==> config.mk <==
export PLATFORM = asap7
export DESIGN_NAME = serial_adder
export DESIGN_NICKNAME = d
export VERILOG_FILES = /design/src/rtl/serial_adder_pkg.sv /design/src/rtl/serial_adder_fa_1bit.sv /design/src/rtl/serial_adder.sv
export SDC_FILE = /design/constraint.sdc
export NUM_CORES = 1
export LEC_CHECK = 0
export BUFFER_PORTS_ARGS = -buffer_cell BUFx2_ASAP7_75t_R
export CAP_MARGIN = 20
export CORE_ASPECT_RATIO = 1.4
export CORE_MARGIN = 1.5
export CORE_UTILIZATION = 45
export CORNER = WC
export CTS_CLUSTER_DIAMETER = 5
export DETAILED_ROUTE_END_ITERATION = 16
export GPL_TIMING_DRIVEN = 0
export PLACE_DENSITY = 0.66
export SETUP_SLACK_MARGIN = 5.0
export SYNTH_ARGS = -nofsm -noshare
export SYNTH_HDL_FRONTEND = slang
export SYNTH_SLANG_ARGS = --single-unit
==> constraint.sdc <==
# times in ps, capacitances in fF
create_clock -name clk -period 660 [get_ports clk]
set_input_delay 99 -clock clk [delete_from_list [all_inputs] [get_ports clk]]
set_output_delay 99 -clock clk [all_outputs]
set_load 2 [all_outputs]
==> src/rtl/serial_adder_pkg.sv <==
// Shared definitions for the bit-serial adder: FSM state encodings and
// the sizing rule for the bit counter.
package serial_adder_pkg;

    // Controller states; encodings are fixed so that debug tooling and
    // downstream decode can rely on them.
    typedef enum logic [1:0] {
        ST_IDLE = 2'd0,
        ST_ADD  = 2'd1,
        ST_DONE = 2'd2
    } state_e;

    // Bit counter width: enough to count 0..width-1, never less than one bit
    // so that the WIDTH=1 build still has a real register.
    function automatic int cnt_width(input int width);
        if (width > 1) begin
            return $clog2(width);
        end else begin
            return 1;
        end
    endfunction

endpackage

==> src/rtl/serial_adder_fa_1bit.sv <==
// Single-bit full adder used as the only arithmetic element of the
// bit-serial adder. Purely combinational.
module fa_1bit (
    input  logic a,
    input  logic b,
    input  logic cin,
    output logic s,
    output logic cout
);

    logic half_s;

    assign half_s = a ^ b;
    assign s      = half_s ^ cin;
    assign cout   = (a & b) | (cin & half_s);

endmodule

==> src/rtl/serial_adder.sv <==
// Bit-serial WIDTH-bit adder: {cout,sum} = a + b + cin, processed LSB first,
// one bit per clock through a single full adder. A start request in IDLE or
// DONE captures the operands; WIDTH ADD cycles later the result is published
// on sum/cout together with a one-cycle done pulse.
module serial_adder
    import serial_adder_pkg::*;
#(
    parameter int WIDTH = 8
) (
    input  logic             clk,
    input  logic             rst,
    input  logic             start,
    input  logic [WIDTH-1:0] a,
    input  logic [WIDTH-1:0] b,
    input  logic             cin,
    output logic             busy,
    output logic             done,
    output logic [WIDTH-1:0] sum,
    output logic             cout
);

    localparam int                CNT_W    = cnt_width(WIDTH);
    localparam logic [CNT_W-1:0]  LAST_CNT = CNT_W'(WIDTH - 1);
    localparam logic [CNT_W-1:0]  CNT_ONE  = CNT_W'(1);

    state_e             state_q, state_d;
    logic [WIDTH-1:0]   sa_q, sa_d;
    logic [WIDTH-1:0]   sb_q, sb_d;
    logic [WIDTH-1:0]   psum_q, psum_d;
    logic               carry_q, carry_d;
    logic [CNT_W-1:0]   cnt_q, cnt_d;
    logic [WIDTH-1:0]   sum_q, sum_d;
    logic               cout_q, cout_d;

    logic               fa_s;
    logic               fa_cout;
    logic [WIDTH-1:0]   psum_shift_s;

    // The one and only adder slice: current operand LSBs plus the running carry.
    fa_1bit u_fa (
        .a    (sa_q[0]),
        .b    (sb_q[0]),
        .cin  (carry_q),
        .s    (fa_s),
        .cout (fa_cout)
    );

    // Partial sum after this cycle's bit lands in the MSB; after WIDTH shifts
    // bit i holds the i-th serial result.
    always_comb begin
        psum_shift_s            = psum_q >> 1;
        psum_shift_s[WIDTH-1]   = fa_s;
    end

    // Next-state and datapath control for the IDLE/ADD/DONE controller.
    always_comb begin
        state_d = state_q;
        sa_d    = sa_q;
        sb_d    = sb_q;
        psum_d  = psum_q;
        carry_d = carry_q;
        cnt_d   = cnt_q;
        sum_d   = sum_q;
        cout_d  = cout_q;

        case (state_q)
            ST_IDLE, ST_DONE: begin
                if (start) begin
                    state_d = ST_ADD;
                    sa_d    = a;
                    sb_d    = b;
                    carry_d = cin;
                    psum_d  = '0;
                    cnt_d   = '0;
                end else begin
                    state_d = ST_IDLE;
                end
            end
            ST_ADD: begin
                // start and operand inputs are deliberately ignored here.
                sa_d    = sa_q >> 1;
                sb_d    = sb_q >> 1;
                carry_d = fa_cout;
                psum_d  = psum_shift_s;
                cnt_d   = cnt_q + CNT_ONE;
                if (cnt_q == LAST_CNT) begin
                    // Publish only the finished word so partials never leak.
                    state_d = ST_DONE;
                    sum_d   = psum_shift_s;
                    cout_d  = fa_cout;
                end else begin
                    state_d = ST_ADD;
                end
            end
            default: begin
                state_d = ST_IDLE;
            end
        endcase
    end

    // All state of the adder; reset discards any operation in flight.
    always_ff @(posedge clk or posedge rst) begin
        if (rst) begin
            state_q <= ST_IDLE;
            sa_q    <= '0;
            sb_q    <= '0;
            psum_q  <= '0;
            carry_q <= 1'b0;
            cnt_q   <= '0;
            sum_q   <= '0;
            cout_q  <= 1'b0;
        end else begin
            state_q <= state_d;
            sa_q    <= sa_d;
            sb_q    <= sb_d;
            psum_q  <= psum_d;
            carry_q <= carry_d;
            cnt_q   <= cnt_d;
            sum_q   <= sum_d;
            cout_q  <= cout_d;
        end
    end

    assign busy = (state_q == ST_ADD);
    assign done = (state_q == ST_DONE);
    assign sum  = sum_q;
    assign cout = cout_q;

endmodule

==> asap7_excerpts/config.mk <==
# Some lines of asap7/config.mk
# A value set with ?= is a default, which the design's own settings replace.
export DONT_USE_CELLS          = *x1p*_ASAP7* *xp*_ASAP7*
export DONT_USE_CELLS          += SDF* ICG*
export IO_PLACER_H             ?= M4
export IO_PLACER_V             ?= M5
export PLACE_DENSITY ?= 0.60
export MIN_ROUTING_LAYER       ?= M2
export MIN_CLK_ROUTING_LAYER   ?= M4
export MAX_ROUTING_LAYER       ?= M7
==> asap7_excerpts/tech.lef <==
# Some lines of asap7/lef/asap7_tech_1x_201209.lef
LAYER M2
  TYPE ROUTING ;
  DIRECTION HORIZONTAL ;
  WIDTH 0.018 ;
  PITCH 0.045 0.036 ;
END M2
LAYER M3
  TYPE ROUTING ;
  DIRECTION VERTICAL ;
  PITCH 0.036 ;
  WIDTH 0.018 ;
END M3
LAYER M4
  TYPE ROUTING ;
  DIRECTION HORIZONTAL ;
  PITCH 0.048 ;
  WIDTH 0.024 ;
END M4
LAYER M5
  TYPE ROUTING ;
  DIRECTION VERTICAL ;
  PITCH 0.048 ;
  WIDTH 0.024 ;
END M5
LAYER M6
  TYPE ROUTING ;
  DIRECTION HORIZONTAL ;
  PITCH 0.064 ;
  WIDTH 0.032 ;
END M6
LAYER M7
  TYPE ROUTING ;
  DIRECTION VERTICAL ;
  PITCH 0.064 ;
  WIDTH 0.032 ;
  TYPE ROUTING ;
  DIRECTION VERTICAL ;
END M7
# Some lines of asap7/lef/asap7sc7p5t_28_R_1x_220121a.lef
SITE asap7sc7p5t
  CLASS CORE ;
  SIZE 0.054 BY 0.270 ;
END asap7sc7p5t
==> asap7_excerpts/setRC.tcl <==
# Some lines of asap7/setRC.tcl
# kohm/um and fF/um, for estimates until the routed wires are extracted.
set_layer_rc -layer M2 -resistance 4.62311E-02 -capacitance 1.84542E-01
set_layer_rc -layer M3 -resistance 3.63251E-02 -capacitance 1.53955E-01
set_layer_rc -layer M4 -resistance 2.03083E-02 -capacitance 1.89434E-01
set_layer_rc -layer M5 -resistance 1.93005E-02 -capacitance 1.71593E-01
set_layer_rc -layer M6 -resistance 1.18619E-02 -capacitance 1.76146E-01
set_layer_rc -layer M7 -resistance 1.25311E-02 -capacitance 1.47030E-01
set_wire_rc -signal -resistance 3.23151E-02 -capacitance 1.73323E-01
set_wire_rc -clock -resistance 5.13971E-02 -capacitance 1.44549E-01
==> asap7_excerpts/cells.lib <==
/* An excerpt, not the whole library; the values are those that the flow read. Cells: for some kinds
   of gate, the type with the most instances after synthesis (run 1). Some cells of the worst setup
   path after synthesis (run 1) are included. Delay tables are given for some arcs of that path, cut
   to the rows and columns near its slews and loads. Further tables are examples, with their first
   few index points only. Units and nominal conditions, the same in each file, are given once.
   Everything else is left out. */
/* asap7/lib/NLDM/asap7sc7p5t_AO_RVT_SS_nldm_211120.lib.gz */
library (asap7sc7p5t_AO_RVT_SS_nldm_211120) {
  delay_model : table_lookup;
  capacitive_load_unit (1,ff);
  leakage_power_unit : "1pW";
  time_unit : "1ps";
  voltage_unit : "1V";
  nom_temperature : 100;
  nom_voltage : 0.63;
  operating_conditions (PVT_0P63V_100C) {
    process : 1;
    temperature : 100;
    voltage : 0.63;
  }
  cell (AO221x1_ASAP7_75t_R) {
    area : 0.1458;
    leakage_power () {
      value : 1552.65;
    }
    pin (Y) {
      direction : output;
      function : "(A1 * A2) + (B1 * B2) + (C)";
      max_capacitance : 46.08;
    }
    pin (A1) {
      direction : input;
      capacitance : 0.437155;
    }
    pin (A2) {
      direction : input;
      capacitance : 0.404668;
    }
    pin (B1) {
      direction : input;
      capacitance : 0.483656;
    }
    pin (B2) {
      direction : input;
      capacitance : 0.451061;
    }
    pin (C) {
      direction : input;
      capacitance : 0.447895;
    }
  }
}
/* asap7/lib/NLDM/asap7sc7p5t_INVBUF_RVT_SS_nldm_220122.lib.gz */
library (asap7sc7p5t_INVBUF_RVT_SS_nldm_211120) {
  lu_table_template (delay_template_7x7_x1) {
    variable_1 : input_net_transition;
    variable_2 : total_output_net_capacitance;
  }
  cell (BUFx2_ASAP7_75t_R) {
    area : 0.0729;
    pin (Y) {
      direction : output;
      function : "A";
      max_capacitance : 92.16;
      timing () {
        related_pin : "A";
        timing_sense : positive_unate;
        timing_type : combinational;
        cell_fall (delay_template_7x7_x1) {
          index_1 ("10, 20, 40, 80");
          index_2 ("2.88, 5.76");
          values ( \
            "33.9744, 41.8852", \
            "37.607, 45.5072", \
            "44.6455, 52.5143", \
            "56.051, 64.2226" \
          );
        }
      }
    }
    pin (A) {
      direction : input;
      capacitance : 0.5065;
    }
  }
  cell (INVx1_ASAP7_75t_R) {
    area : 0.04374;
    leakage_power () {
      value : 707.158;
    }
    pin (Y) {
      direction : output;
      function : "!A";
      max_capacitance : 46.08;
    }
    pin (A) {
      direction : input;
      capacitance : 0.578766;
    }
  }
}
/* asap7/lib/NLDM/asap7sc7p5t_SEQ_RVT_SS_nldm_220123.lib */
library (asap7sc7p5t_SEQ_RVT_SS_nldm_220123) {
  lu_table_template (delay_template_7x7) {
    variable_1 : input_net_transition;
    variable_2 : total_output_net_capacitance;
  }
  power_lut_template (passive_power_template_7x1) {
    variable_1 : input_transition_time;
  }
  cell (DFFASRHQNx1_ASAP7_75t_R) {
    area : 0.37908;
    leakage_power () {
      value : 4004.39;
    }
    pin (QN) {
      direction : output;
      function : "IQN";
      max_capacitance : 46.08;
      timing () {
        related_pin : "CLK";
        timing_sense : non_unate;
        timing_type : rising_edge;
        cell_fall (delay_template_7x7) {
          index_1 ("5, 10");
          index_2 ("1.44, 2.88");
          values ( \
            "89.6984, 103.894", \
            "91.5516, 105.75" \
          );
        }
      }
    }
    pin (CLK) {
      direction : input;
      capacitance : 0.433982;
      internal_power () {
        when : "(!D * !RESETN * !SETN * !QN)";
        rise_power (passive_power_template_7x1) {
          index_1 ("5, 10");
          values ( \
            "0.212268, 0.210696" \
          );
        }
      }
    }
    pin (D) {
      direction : input;
      capacitance : 0.527811;
    }
    pin (RESETN) {
      direction : input;
      capacitance : 0.704025;
    }
    pin (SETN) {
      direction : input;
      capacitance : 1.02641;
    }
    ff (IQN,IQNN) {
      clear : "!SETN";
      clocked_on : "CLK";
      next_state : "!D";
      preset : "!RESETN";
    }
  }
}
/* asap7/lib/NLDM/asap7sc7p5t_SIMPLE_RVT_SS_nldm_211120.lib.gz */
library (asap7sc7p5t_SIMPLE_RVT_SS_nldm_211120) {
  lu_table_template (delay_template_7x7_x1) {
    variable_1 : input_net_transition;
    variable_2 : total_output_net_capacitance;
  }
  cell (AND2x2_ASAP7_75t_R) {
    area : 0.08748;
    pin (Y) {
      direction : output;
      function : "(A * B)";
      max_capacitance : 92.16;
      timing () {
        related_pin : "A";
        timing_sense : positive_unate;
        timing_type : combinational;
        cell_fall (delay_template_7x7_x1) {
          index_1 ("20, 40");
          index_2 ("1.44, 2.88, 5.76");
          values ( \
            "34.9035, 39.6551, 47.6741", \
            "42.3114, 47.0452, 55.0957" \
          );
        }
      }
    }
    pin (A) {
      direction : input;
      capacitance : 0.447496;
    }
    pin (B) {
      direction : input;
      capacitance : 0.490388;
    }
  }
  cell (AND3x1_ASAP7_75t_R) {
    area : 0.08748;
    leakage_power () {
      value : 1507.8;
    }
    pin (Y) {
      direction : output;
      function : "(A * B * C)";
      max_capacitance : 46.08;
    }
    pin (A) {
      direction : input;
      capacitance : 0.548668;
    }
    pin (B) {
      direction : input;
      capacitance : 0.511133;
    }
    pin (C) {
      direction : input;
      capacitance : 0.510343;
    }
  }
}
Yosys cells after proc, flatten, opt, wreduce, memory -nomap -nowiden
Index checks and enable logic that the tools add are counted.
- shift operators: 0
- add/subtract/negate cells: 1
- reduce and logical (&&, ||, !) cells: 5
- order comparisons: 0
- bitwise logic cells: 5
- div/mod/pow operators: 0
- $mul: 0
- equality and inequality tests: 4
- mux-type cells: 13
- operators by type and width (cell ; count):
    $pmux 8 s2 ; 3
    $mux 8 ; 3
    $pmux 3 s2 ; 1
    $pmux 2 s2 ; 1
    $reduce_and 2->1 ; 2
    $add 3x1->3 const B ; 1
    $eq 3x3->1 const B ; 1
    $mux 3 ; 1
    $and 1x1->1 ; 2
    $eq 2x1->1 const B ; 1
    $eq 2x2->1 const B ; 1
    $logic_not 2->1 ; 1
    $mux 1 ; 2
    $mux 2 ; 1
    $ne 2x2->1 const B ; 1
    $pmux 1 s2 ; 1
    $reduce_bool 2->1 ; 1
    $reduce_or 2->1 ; 1
    $xor 1x1->1 ; 2
    $or 1x1->1 ; 1
- memory bits (writable): 0
- latch bits: 0
- word-level logic and storage cells: 36
- bits in read-only memories: 0
- memories: 0
- bits in registers: 39

Depth between registers and ports, before layout
Gate-level depths: netlist (run 1).
- word-level depth: 4
- depth in mapped cells: 6

By module
A second synthesis (run 1) with hierarchy kept.
- cell total of the unflattened synthesis: 164
- area, all modules: 26.200 sq um
- modules (own cells, without submodules) (module ; instances ; cells each ; area each (sq um) ; seq. area each (sq um)):
    serial_adder ; 1 ; 161 ; 25.850 ; 14.405
    fa_1bit ; 1 ; 3 ; 0.350 ; 0.000

Worst setup path after synthesis (run 1)
Ideal clock, no wire load.
- kind: register to output
- from: register state_q[0]
- to: output port done
- path buffers: 2
- cell stages (with the launch flop): 4
- slack: 314.4 ps
- arrival time: 246.6 ps
- required time: 561.0 ps
- cells stage by stage: DFFASRHQNx1 BUFx2 BUFx2 AND2x2
- word-level cells in the longest chain between the ends: 1
- ends and longest elaborated chain (item ; line ; RTL):
    start: declaration ; serial_adder.sv:26 ; state_e state_q, state_d;
    start signal: assignment ; serial_adder.sv:113 ; state_q <= state_d;
    $eq 2x2->1 ; serial_adder.sv:125 ; assign done = (state_q == ST_DONE);
    end: declaration ; serial_adder.sv:17 ; output logic done,
No other way between the ends.

Final worst setup path (run 1)
Same ends and word-level chain as after synthesis.

Use of the excerpt's cells after synthesis (run 1)
- instances and area (cell type ; count ; total area (sq um)):
    DFFASRHQNx1 ; 38 ; 14.405
    INVx1 ; 33 ; 1.443
    AND3x1 ; 16 ; 1.400
    AO221x1 ; 15 ; 2.187
    BUFx2 ; 9 ; 0.656
    AND2x2 ; 2 ; 0.175
    other types (19) ; 50 ; 6.342
    all cells ; 163 ; 26.608

Slew, load and delay along the worst setup path after synthesis (run 1)
Ideal clock, no wire load.
- kind: register to output
- clock arrival at the launching flip-flop: 0.0 ps
- arc by arc (cell type ; pins ; edges ; input slew (ps) ; fanout ; load (fF) ; arc delay (ps) ; arrival at the output (ps)):
    DFFASRHQNx1 ; CLK to QN ; rise to fall ; 0.0 ; 3 ; 2.58 ; 99.1 ; 99.1
    BUFx2 ; A to Y ; fall to fall ; 57.0 ; 10 ; 5.44 ; 56.6 ; 155.7
    BUFx2 ; A to Y ; fall to fall ; 35.0 ; 10 ; 5.21 ; 49.2 ; 205.0
    AND2x2 ; A to Y ; fall to fall ; 33.1 ; 1 ; 2.00 ; 41.6 ; 246.6
- arrival time: 246.6 ps
- required time: 561.0 ps
- slack: 314.4 ps

==> results_dict.tcl, run 1 <==
set metrics [dict create \
    status "completed" \
    synth_seq_area_share 0.541 \
    yosys_warnings 1 \
    fillers 323 \
    fp.dieH_um 12.1 \
    routedWlPerCell_um 1.49 \
    synth_cell_types 25 \
    ys_seq_elements 38 \
    cts_sinks 38 \
    netlist_area_um2 26.6 \
    synthTopCellsByArea "DFFASRHQNx1 54%, AO221x1 8.2%, INVx1 5.4%, AND3x1 5.3%, AOI21x1 4.4%" \
    timing_hold_violations_final 0 \
    cp-start-kind "flop" \
    track_usage 0.0524 \
    rsz0062_at_grt "no" \
    arrival_ps 387 \
    cts_buffers 5 \
    max_slew.worst_pin.slew_ps 111 \
    htree_levels 2 \
    ir_worst_vdd_mv 1.89 \
    cts_setup_buffers 0 \
    postSynthCellCount 163 \
    grt_pass1_wl_um 774 \
    grt_overflow_total 0 \
    grt_pass1_vias 1735 \
    slew_violations 0 \
    antenna_left 0 \
    path_class "reg -> out" \
    min_period_ps 486 \
    syn_avg_cell_area_um2 0.163 \
    layoutNonFillerInstCount 305 \
    fin_worst_skew_ps 7.93 \
    crit_fanout 10 \
    clk_latency_ps 78 \
    via_per_inst 5.67 \
    dp.cells 297 \
    crit_required_ps 561 \
    relSlewSlack 0.653 \
    grt_max_degree 18 \
    reg2reg_slack_ps 315 \
    hpwl_um 368 \
    vias 1730 \
    fmax_mhz 2060 \
    io_pins 31 \
    crit_path_end_kind "primary output" \
    clk_pin_slew_worst_paths_ps 55 \
    synth_top_area_frac 0.541 \
    drc 0 \
    die_area_um2 115 \
    fin_crit_sh 0.736 \
    drtIter0Drc 40 \
    drive_gt1_frac 0.268 \
    p_leak_nw 272 \
    fin_nets 259 \
    cap_violations 0 \
    drtPass1Iterations 4 \
    ctsHoldBuffers 0 \
    n_antenna_cell 0 \
    placementRows 33 \
    port_buffers 29 \
    core_um2 57.7 \
    die_w_um 9.50 \
    yosys.area.top_type "DFFASRHQNx1" \
    setup_viol 0 \
    initial_core_util 0.461 \
    tns_ps 0 \
    clock_path_buffers 2 \
    p_per_area_nw_per_um2 7680 \
    hp-class "in -> async" \
    cts_tree "done" \
    routabilityCongestion 0.495 \
    syn2layout_area_growth_pct 25.9 \
    cts.repair.resized 0 \
    root_buffer "BUFx2" \
    drt_wl_total_um 455 \
]
-- per-layer routing --
metal / global-route usage / vias up / wire length [um]
M7: 0 / - / 0
M6: 0 / 0 / 0
M5: 0.0199 / 0 / 21
M4: 0.0266 / 16 / 39
M3: 0.112 / 78 / 236
M2: 0.0968 / 963 / 158
M1: - / 673 / -
-- where the power goes --
part           internal, mW  leakage, nW  switching, mW  total [mW]
logic                0.0565          171         0.0633       0.120
registers            0.0875         87.5         0.0168       0.104
clock network        0.0156         13.7         0.0171      0.0328
total                 0.160          272         0.0972       0.257
-- cell usage in the layout (no fill, tap or decap), drive strengths merged --
master / netlist / layout
AND2: 2 / 2
AND3: 16 / 16
AND4: 9 / 9
AO21: 3 / 3
AO221: 15 / 15
AO31: 2 / 2
AO32: 2 / 2
AOI21: 10 / 10
BUF: 14 / 52
DFFASRHQN: 38 / 38
FA: 1 / 1
INV: 35 / 36
NAND2: 1 / 1
NOR2: 1 / 1
NOR3: 1 / 1
OA211: 1 / 1
OA31: 2 / 2
OAI22: 7 / 7
OR3: 2 / 2
TIEHI: 1 / 38
-- cell type report --
| cell class | count | area (um2) | area share |
|---|---|---|---|
| clock inverter | 1 | 0.0875 | 0.00261 |
| tie | 38 | 1.66 | 0.0496 |
| multi-input combinational | 75 | 9.16 | 0.273 |
| timing repair buffer | 31 | 2.49 | 0.0744 |
| sequential | 38 | 14.4 | 0.430 |
| buffer | 14 | 1.39 | 0.0414 |
| inverter | 35 | 1.63 | 0.0488 |
| tap | 66 | 1.92 | 0.0575 |
| clock buffer | 7 | 0.744 | 0.0222 |
-- path summary, 6_finish.rpt --
check,start,cells past startpoint,to
setup / recovery,state_q[0],4,done
hold / removal,rst,2,sb_q[1]
setup reg to reg,cnt_q[1],4,sum[0]
hold reg to reg,sum[3],1,sum[3]
max in group asynchronous,rst,3,sa_q[4]
min in group clk,b[0],3,sb_q[0]
-- synth_stat cells --
cell,number
DFFASRHQNx1,38
INVx1,33
AND3x1,16
AO221x1,15
AOI21x1,10
AND4x1,9
BUFx2,9
OAI22x1,7
AO21x1,3
AND2x2,2
AO31x2,2
AO32x1,2
BUFx3,2
BUFx6f,2
OA31x2,2
OR3x1,2
BUFx12f,1
FAx1,1
INVx3,1
INVx5,1
NAND2x2,1
NOR2x1,1
NOR3x1,1
OA211x2,1
TIEHIx1,1
-- metrics by stage --
stage	util	hold slack (ps)	cell area [um2]	total power, mW	worst slack [ps]
after floorplan	-	80.4	28.2	0.204	314
after global routing	0.580	19.0	33.5	0.269	156
final	0.580	24.7	33.5	0.257	174
after global placement	0.559	83.9	32.3	0.226	269
after detailed placement	0.566	84.7	32.7	0.228	265
after CTS	0.580	23.9	33.5	0.260	168
-- flip-flops by register name (all words and copies together), names as in the netlist --
signal   count
carry_q      1
cnt_q        3
cout         1
psum_q       7
sa_q         8
sb_q         8
state_q      2
sum          8
-- worst max-delay path, stage by stage, from the launching register on --
cell	delay, ps
DFFASRHQNx1	119
BUFx2	60
BUFx2	55
AND2x2	40
BUFx2	33
-- cells by family after synthesis --
logic type | Yosys count | synth area share
AOI/OAI and AO/OA | 42 | 0.221
adders and majority gates | 1 | 0.00767
buffers and inverters | 49 | 0.113
DFF | 38 | 0.541
other | 1 | 0.00164
and+or+nand+nor | 32 | 0.115
Power figures use the tool's default switching activity.
==> inputs of run 2 (changes only) <==
==> constraint.sdc (replaced) <==
# times in ps, capacitances in fF
create_clock -name clk -period 495 [get_ports clk]
set_input_delay 74.25 -clock clk [delete_from_list [all_inputs] [get_ports clk]]
set_output_delay 74.25 -clock clk [all_outputs]
set_load 2 [all_outputs]
==> results_dict.tcl, run 2 (same netlist as run 1, synthesis figures left out) <==
set metrics [dict create \
    netSwitchingPower_uw 130 \
    path_cells "BUFx2 -> BUFx2 -> AND2x2 -> BUFx2" \
    hp-class "in -> async" \
    slew_violations 0 \
    grt_max_degree 18 \
    relSlewSlack 0.657 \
    syn2layout_area_growth_pct 26.1 \
    p_total_uw 343 \
    initial_core_util 0.461 \
    path_class "reg -> out" \
    fin_worst_skew_ps 7.99 \
    cp_num_buf_inv 3 \
    swShare 0.378 \
    timing_hold_violations_final 0 \
    n_antenna_cell 0 \
    routedWlPerCell_um 1.49 \
    critPathMaxStageDelay_ps 119 \
    p_per_area_nw_per_um2 10200 \
    fmax_mhz 2170 \
    grt_pass1_vias 1751 \
    drtPass1Iterations 4 \
    htree_levels 2 \
    cp_slowest_cell "DFFASRHQNx1" \
    die_area_um2 115 \
    clock_path_buffers 2 \
    cts_buffers 5 \
    cts_tree "done" \
    cp-start-kind "flop" \
    drive_gt1_frac 0.271 \
    preCtsSetupSlack_ps 125 \
    fin_ws_ps 33.8 \
    wl_m2_um 155 \
    port_buffers 29 \
    reg2reg_depth 4 \
    min_period_ps 461 \
    p_int_uw 213 \
    cts.repair.resized 0 \
    final_common_cell "BUFx2" \
    routabilityCongestion 0.495 \
    vias 1765 \
    max_slew.worst_pin.slew_ps 110 \
    ctsHoldBuffers 1 \
    worst_path_most_repeated_cell "BUFx2" \
    root_buffer "BUFx2" \
    rr_endpoint "sum[0]" \
    crit_required_ps 421 \
    crit_fanout 10 \
    cts_setup_buffers 0 \
    reg2reg_slack_ps 149 \
    ir_worst_vdd_mv 2.52 \
    die_w_um 9.50 \
    clk_pin_slew_worst_paths_ps 54 \
    tns_ps 0 \
    status "completed" \
    route.m3.wl_um 235 \
    hpwl_um 368 \
    pwr-share-clk 0.127 \
    drc 0 \
    seq_power_share 0.406 \
    highest_layer "M5" \
    setup_viol 0 \
    io_pins 31 \
    m4_length_um 42 \
    drtIter0Drc 42 \
    antenna_left 0 \
    crit_start "state_q[0]" \
    arrival_ps 387 \
    p_leak_nw 273 \
    via_per_inst 5.77 \
    core_um2 57.7 \
    cp_num_cells 4 \
    grt_overflow_total 0 \
    rsz0062_at_grt "no" \
    cp_top_family "buffers and inverters" \
    regToRegStartpoint "cnt_q[1]" \
    fin_nets 260 \
    fillers 323 \
    drt_wl_total_um 455 \
    cts_sinks 38 \
    track_usage 0.0526 \
    clk_latency_ps 78 \
    cap_violations 0 \
    fp.dieH_um 12.1 \
    worstSetupEndpoint "done" \
    final_cell_mix "44 x BUFx2, 38 x DFFASRHQNx1, 38 x TIEHIx1" \
    placementRows 33 \
    fin_crit_sh 0.932 \
    crit_path_end_kind "primary output" \
    grt_pass1_wl_um 777 \
    comb_power_share 0.467 \
]
run 2: cell types whose count changed in the layout (fill, tap and decap cells not counted):
cell,change
BUFx2,+1
run 2: cell type report:
cell class                 instances  area (um2)  area share
buffer                            14        1.39      0.0413
clock buffer                       7       0.744      0.0222
clock inverter                     1      0.0875     0.00261
inverter                          35        1.63      0.0487
multi-input combinational         75        9.16       0.273
sequential                        38        14.4       0.429
tap                               66        1.92      0.0573
tie                               38        1.66      0.0495
timing repair buffer              32        2.57      0.0765
run 2: worst min-delay path by stage:
stage                    from   endpoint  slack [ps]  cells after the start
global placement       sum[5]     sum[5]          84                      1
detailed placement     sum[1]     sum[1]          85                      1
finish                    rst    sb_q[1]          26                      3
global route              rst    sb_q[1]          22                      3
CTS                       rst    sb_q[1]          25                      3
floorplan           psum_q[1]  psum_q[1]          80                      1
run 2: layer usage:
layer  track usage  up-vias
M7               0        -
M6               0        0
M5          0.0199        0
M4          0.0266       19
M3           0.113       87
M2          0.0971      984
M1               -      675
run 2: worst reg2reg max path: cells and delay by family (launching register included):
family	cells	stage delay, ps
simple gates	2	111
compound gates	1	26
buf+inv	1	45
flops	1	137
run 2: power groups by stage:
stage | logic (mW) | clock network [mW] | registers (mW)
floorplan | 0.133 | 0 | 0.139
global placement | 0.159 | 0 | 0.142
detailed placement | 0.162 | 0 | 0.142
CTS | 0.162 | 0.0443 | 0.140
global route | 0.170 | 0.0470 | 0.142
finish | 0.160 | 0.0437 | 0.139
run 2: stage by stage:
stage	cells	hold WS [ps]	utilization	instance area (um2)
2_1_floorplan	200	80.4	-	28.2
4_1_cts	306	25.1	0.581	33.6
3_5_place_dp	297	84.7	0.566	32.7
6_report	306	26.5	0.581	33.6
3_3_place_gp	295	83.9	0.559	32.3
5_1_grt	306	22.2	0.581	33.6
==> inputs of run 3 (changes only) <==
--- a/config.mk
+++ b/config.mk
@@ -9,12 +9,13 @@
 export CAP_MARGIN = 20
 export CORE_ASPECT_RATIO = 1.4
 export CORE_MARGIN = 1.5
-export CORE_UTILIZATION = 45
+export CORE_UTILIZATION = 35
 export CORNER = WC
 export CTS_CLUSTER_DIAMETER = 5
 export DETAILED_ROUTE_END_ITERATION = 16
 export GPL_TIMING_DRIVEN = 0
-export PLACE_DENSITY = 0.66
+export MAX_ROUTING_LAYER = M5
+export PLACE_DENSITY = 0.54
 export SETUP_SLACK_MARGIN = 5.0
 export SYNTH_ARGS = -nofsm -noshare
 export SYNTH_HDL_FRONTEND = slang
==> results_dict.tcl, run 3 (same netlist as run 1, synthesis figures left out) <==
set metrics [dict create \
    status "completed" \
    tns_ps 0 \
    multiInputGateArea_um2 9.16 \
    placementRows 37 \
    port_buffers 29 \
    hp-class "in -> async" \
    comb_power_share 0.481 \
    crit_required_ps 421 \
    drt_wl_total_um 479 \
    pwr-share-clk 0.103 \
    p_leak_nw 268 \
    fmax_mhz 2160 \
    path_class "reg -> out" \
    fin_worst_skew_ps 8.31 \
    m4_length_um 20 \
    drtIter0Drc 86 \
    root_buffer "BUFx2" \
    slew_violations 0 \
    via_per_inst 5.39 \
    crit_start "state_q[0]" \
    grt.m4_usage 0.0170 \
    min_period_ps 463 \
    route.m3.wl_um 248 \
    die_w_um 10.4 \
    reg2reg_slack_ps 152 \
    drtPass1Iterations 4 \
    relSlewSlack 0.651 \
    seq_power_share 0.416 \
    p_int_uw 204 \
    cp-start-kind "flop" \
    initial_core_util 0.363 \
    routedWlPerCell_um 1.53 \
    fin_crit_sh 0.936 \
    syn2layout_area_growth_pct 26.2 \
    cts_buffers 5 \
    crit_path_end_kind "primary output" \
    regToRegStartpoint "cnt_q[1]" \
    core_um2 73.4 \
    p_total_uw 334 \
    rr_endpoint "cout" \
    track_usage 0.0587 \
    cts_tree "done" \
    n_antenna_cell 0 \
    reg2reg_depth 4 \
    final_common_cell "BUFx2" \
    clock_path_buffers 2 \
    drc 0 \
    final_cell_mix "46 x BUFx2, 38 x DFFASRHQNx1, 38 x TIEHIx1" \
    setup_viol 0 \
    die_area_um2 138 \
    vias 1692 \
    regArea_um2 14.4 \
    fp.dieH_um 13.3 \
    arrival_ps 389 \
    cap_violations 0 \
    cts_setup_buffers 0 \
    m2_usage 0.0898 \
    grt_max_degree 16 \
    grt_pass1_wl_um 795 \
    wl_m2_um 187 \
    fin_nets 260 \
    top_usage_layer "M3" \
    p_per_area_nw_per_um2 9950 \
    timing_hold_violations_final 0 \
    clk_pin_slew_worst_paths_ps 54 \
    cts_sinks 38 \
    drive_gt1_frac 0.271 \
    swShare 0.388 \
    netSwitchingPower_uw 130 \
    grt_overflow_total 0 \
    htree_levels 2 \
    antenna_left 0 \
    max_slew.worst_pin.slew_ps 112 \
    io_pins 31 \
    use_m3 0.0927 \
    ir_worst_vdd_mv 1.85 \
    grt_pass1_vias 1679 \
    crit_fanout 10 \
    clk_latency_ps 79 \
    rsz0062_at_grt "no" \
    fillers 420 \
    hpwl_um 371 \
    routabilityCongestion 0.498 \
]
-- run 3: cell types whose count changed in the layout (fill, tap and decap cells not counted) --
cell | previous run | this run
INVx4 | 1 | 0
INVx3 | 1 | 2
BUFx12 | 1 | 0
BUFx2 | 44 | 46
BUFx8 | 1 | 0
BUFx6f | 3 | 2
BUFx10 | 1 | 2
-- run 3: metal layers --
metal / vias to the layer above / share of wire
M1: 675 / -
M6: 0 / 0
M4: 19 / 0.042
M2: 944 / 0.39
M5: 0 / 0.046
M3: 54 / 0.52
M7: - / 0
-- run 3: layout make-up --
class                      instances  share of cell area
multi-input combinational         75               0.273
inverter                          35              0.0486
clock buffer                       7              0.0152
sequential                        38               0.429
tap                               74              0.0643
buffer                            14              0.0413
timing repair buffer              32              0.0773
tie                               38              0.0495
clock inverter                     1             0.00217
-- run 3: power by group through the flow --
stage               registers, mW  logic, mW  clock network (mW)
global placement            0.141      0.160                   0
CTS                         0.139      0.163              0.0355
global route                0.141      0.171              0.0380
detailed placement          0.142      0.162                   0
finish                      0.139      0.161              0.0344
floorplan                   0.139      0.133                   0
-- run 3: worst max path at each step --
stage,endpoint,slack [ps],depth (start not counted)
3_3_place_gp,done,127,4
5_1_grt,done,13,4
4_1_cts,done,26,4
3_5_place_dp,done,124,4
2_1_floorplan,done,174,3
6_report,done,32,4
-- run 3: metrics by stage --
| stage | cell area (um2) | hold slack (ps) | utilization | instances | setup slack [ps] |
|---|---|---|---|---|---|
| CTS | 33.6 | 22.3 | 0.458 | 314 | 25.6 |
| detailed placement | 32.9 | 84.1 | 0.449 | 305 | 124 |
| global route | 33.6 | 18.4 | 0.458 | 314 | 12.9 |
| global placement | 32.5 | 84.1 | 0.443 | 303 | 127 |
| finish | 33.6 | 23.9 | 0.458 | 314 | 31.7 |
| floorplan | 28.2 | 80.4 | - | 200 | 174 |
-- run 3: timing repair --
item / CTS / global route
gates resized for setup: 0 / 0
hold buffers: 1 / 0
hold endpoints to repair: 9 / 0
-- run 3: worst max-delay path, cell delays in order (launching register included) --
cell         delay (ps)
DFFASRHQNx1         117
BUFx2                61
BUFx2                57
AND2x2               42
BUFx2                33
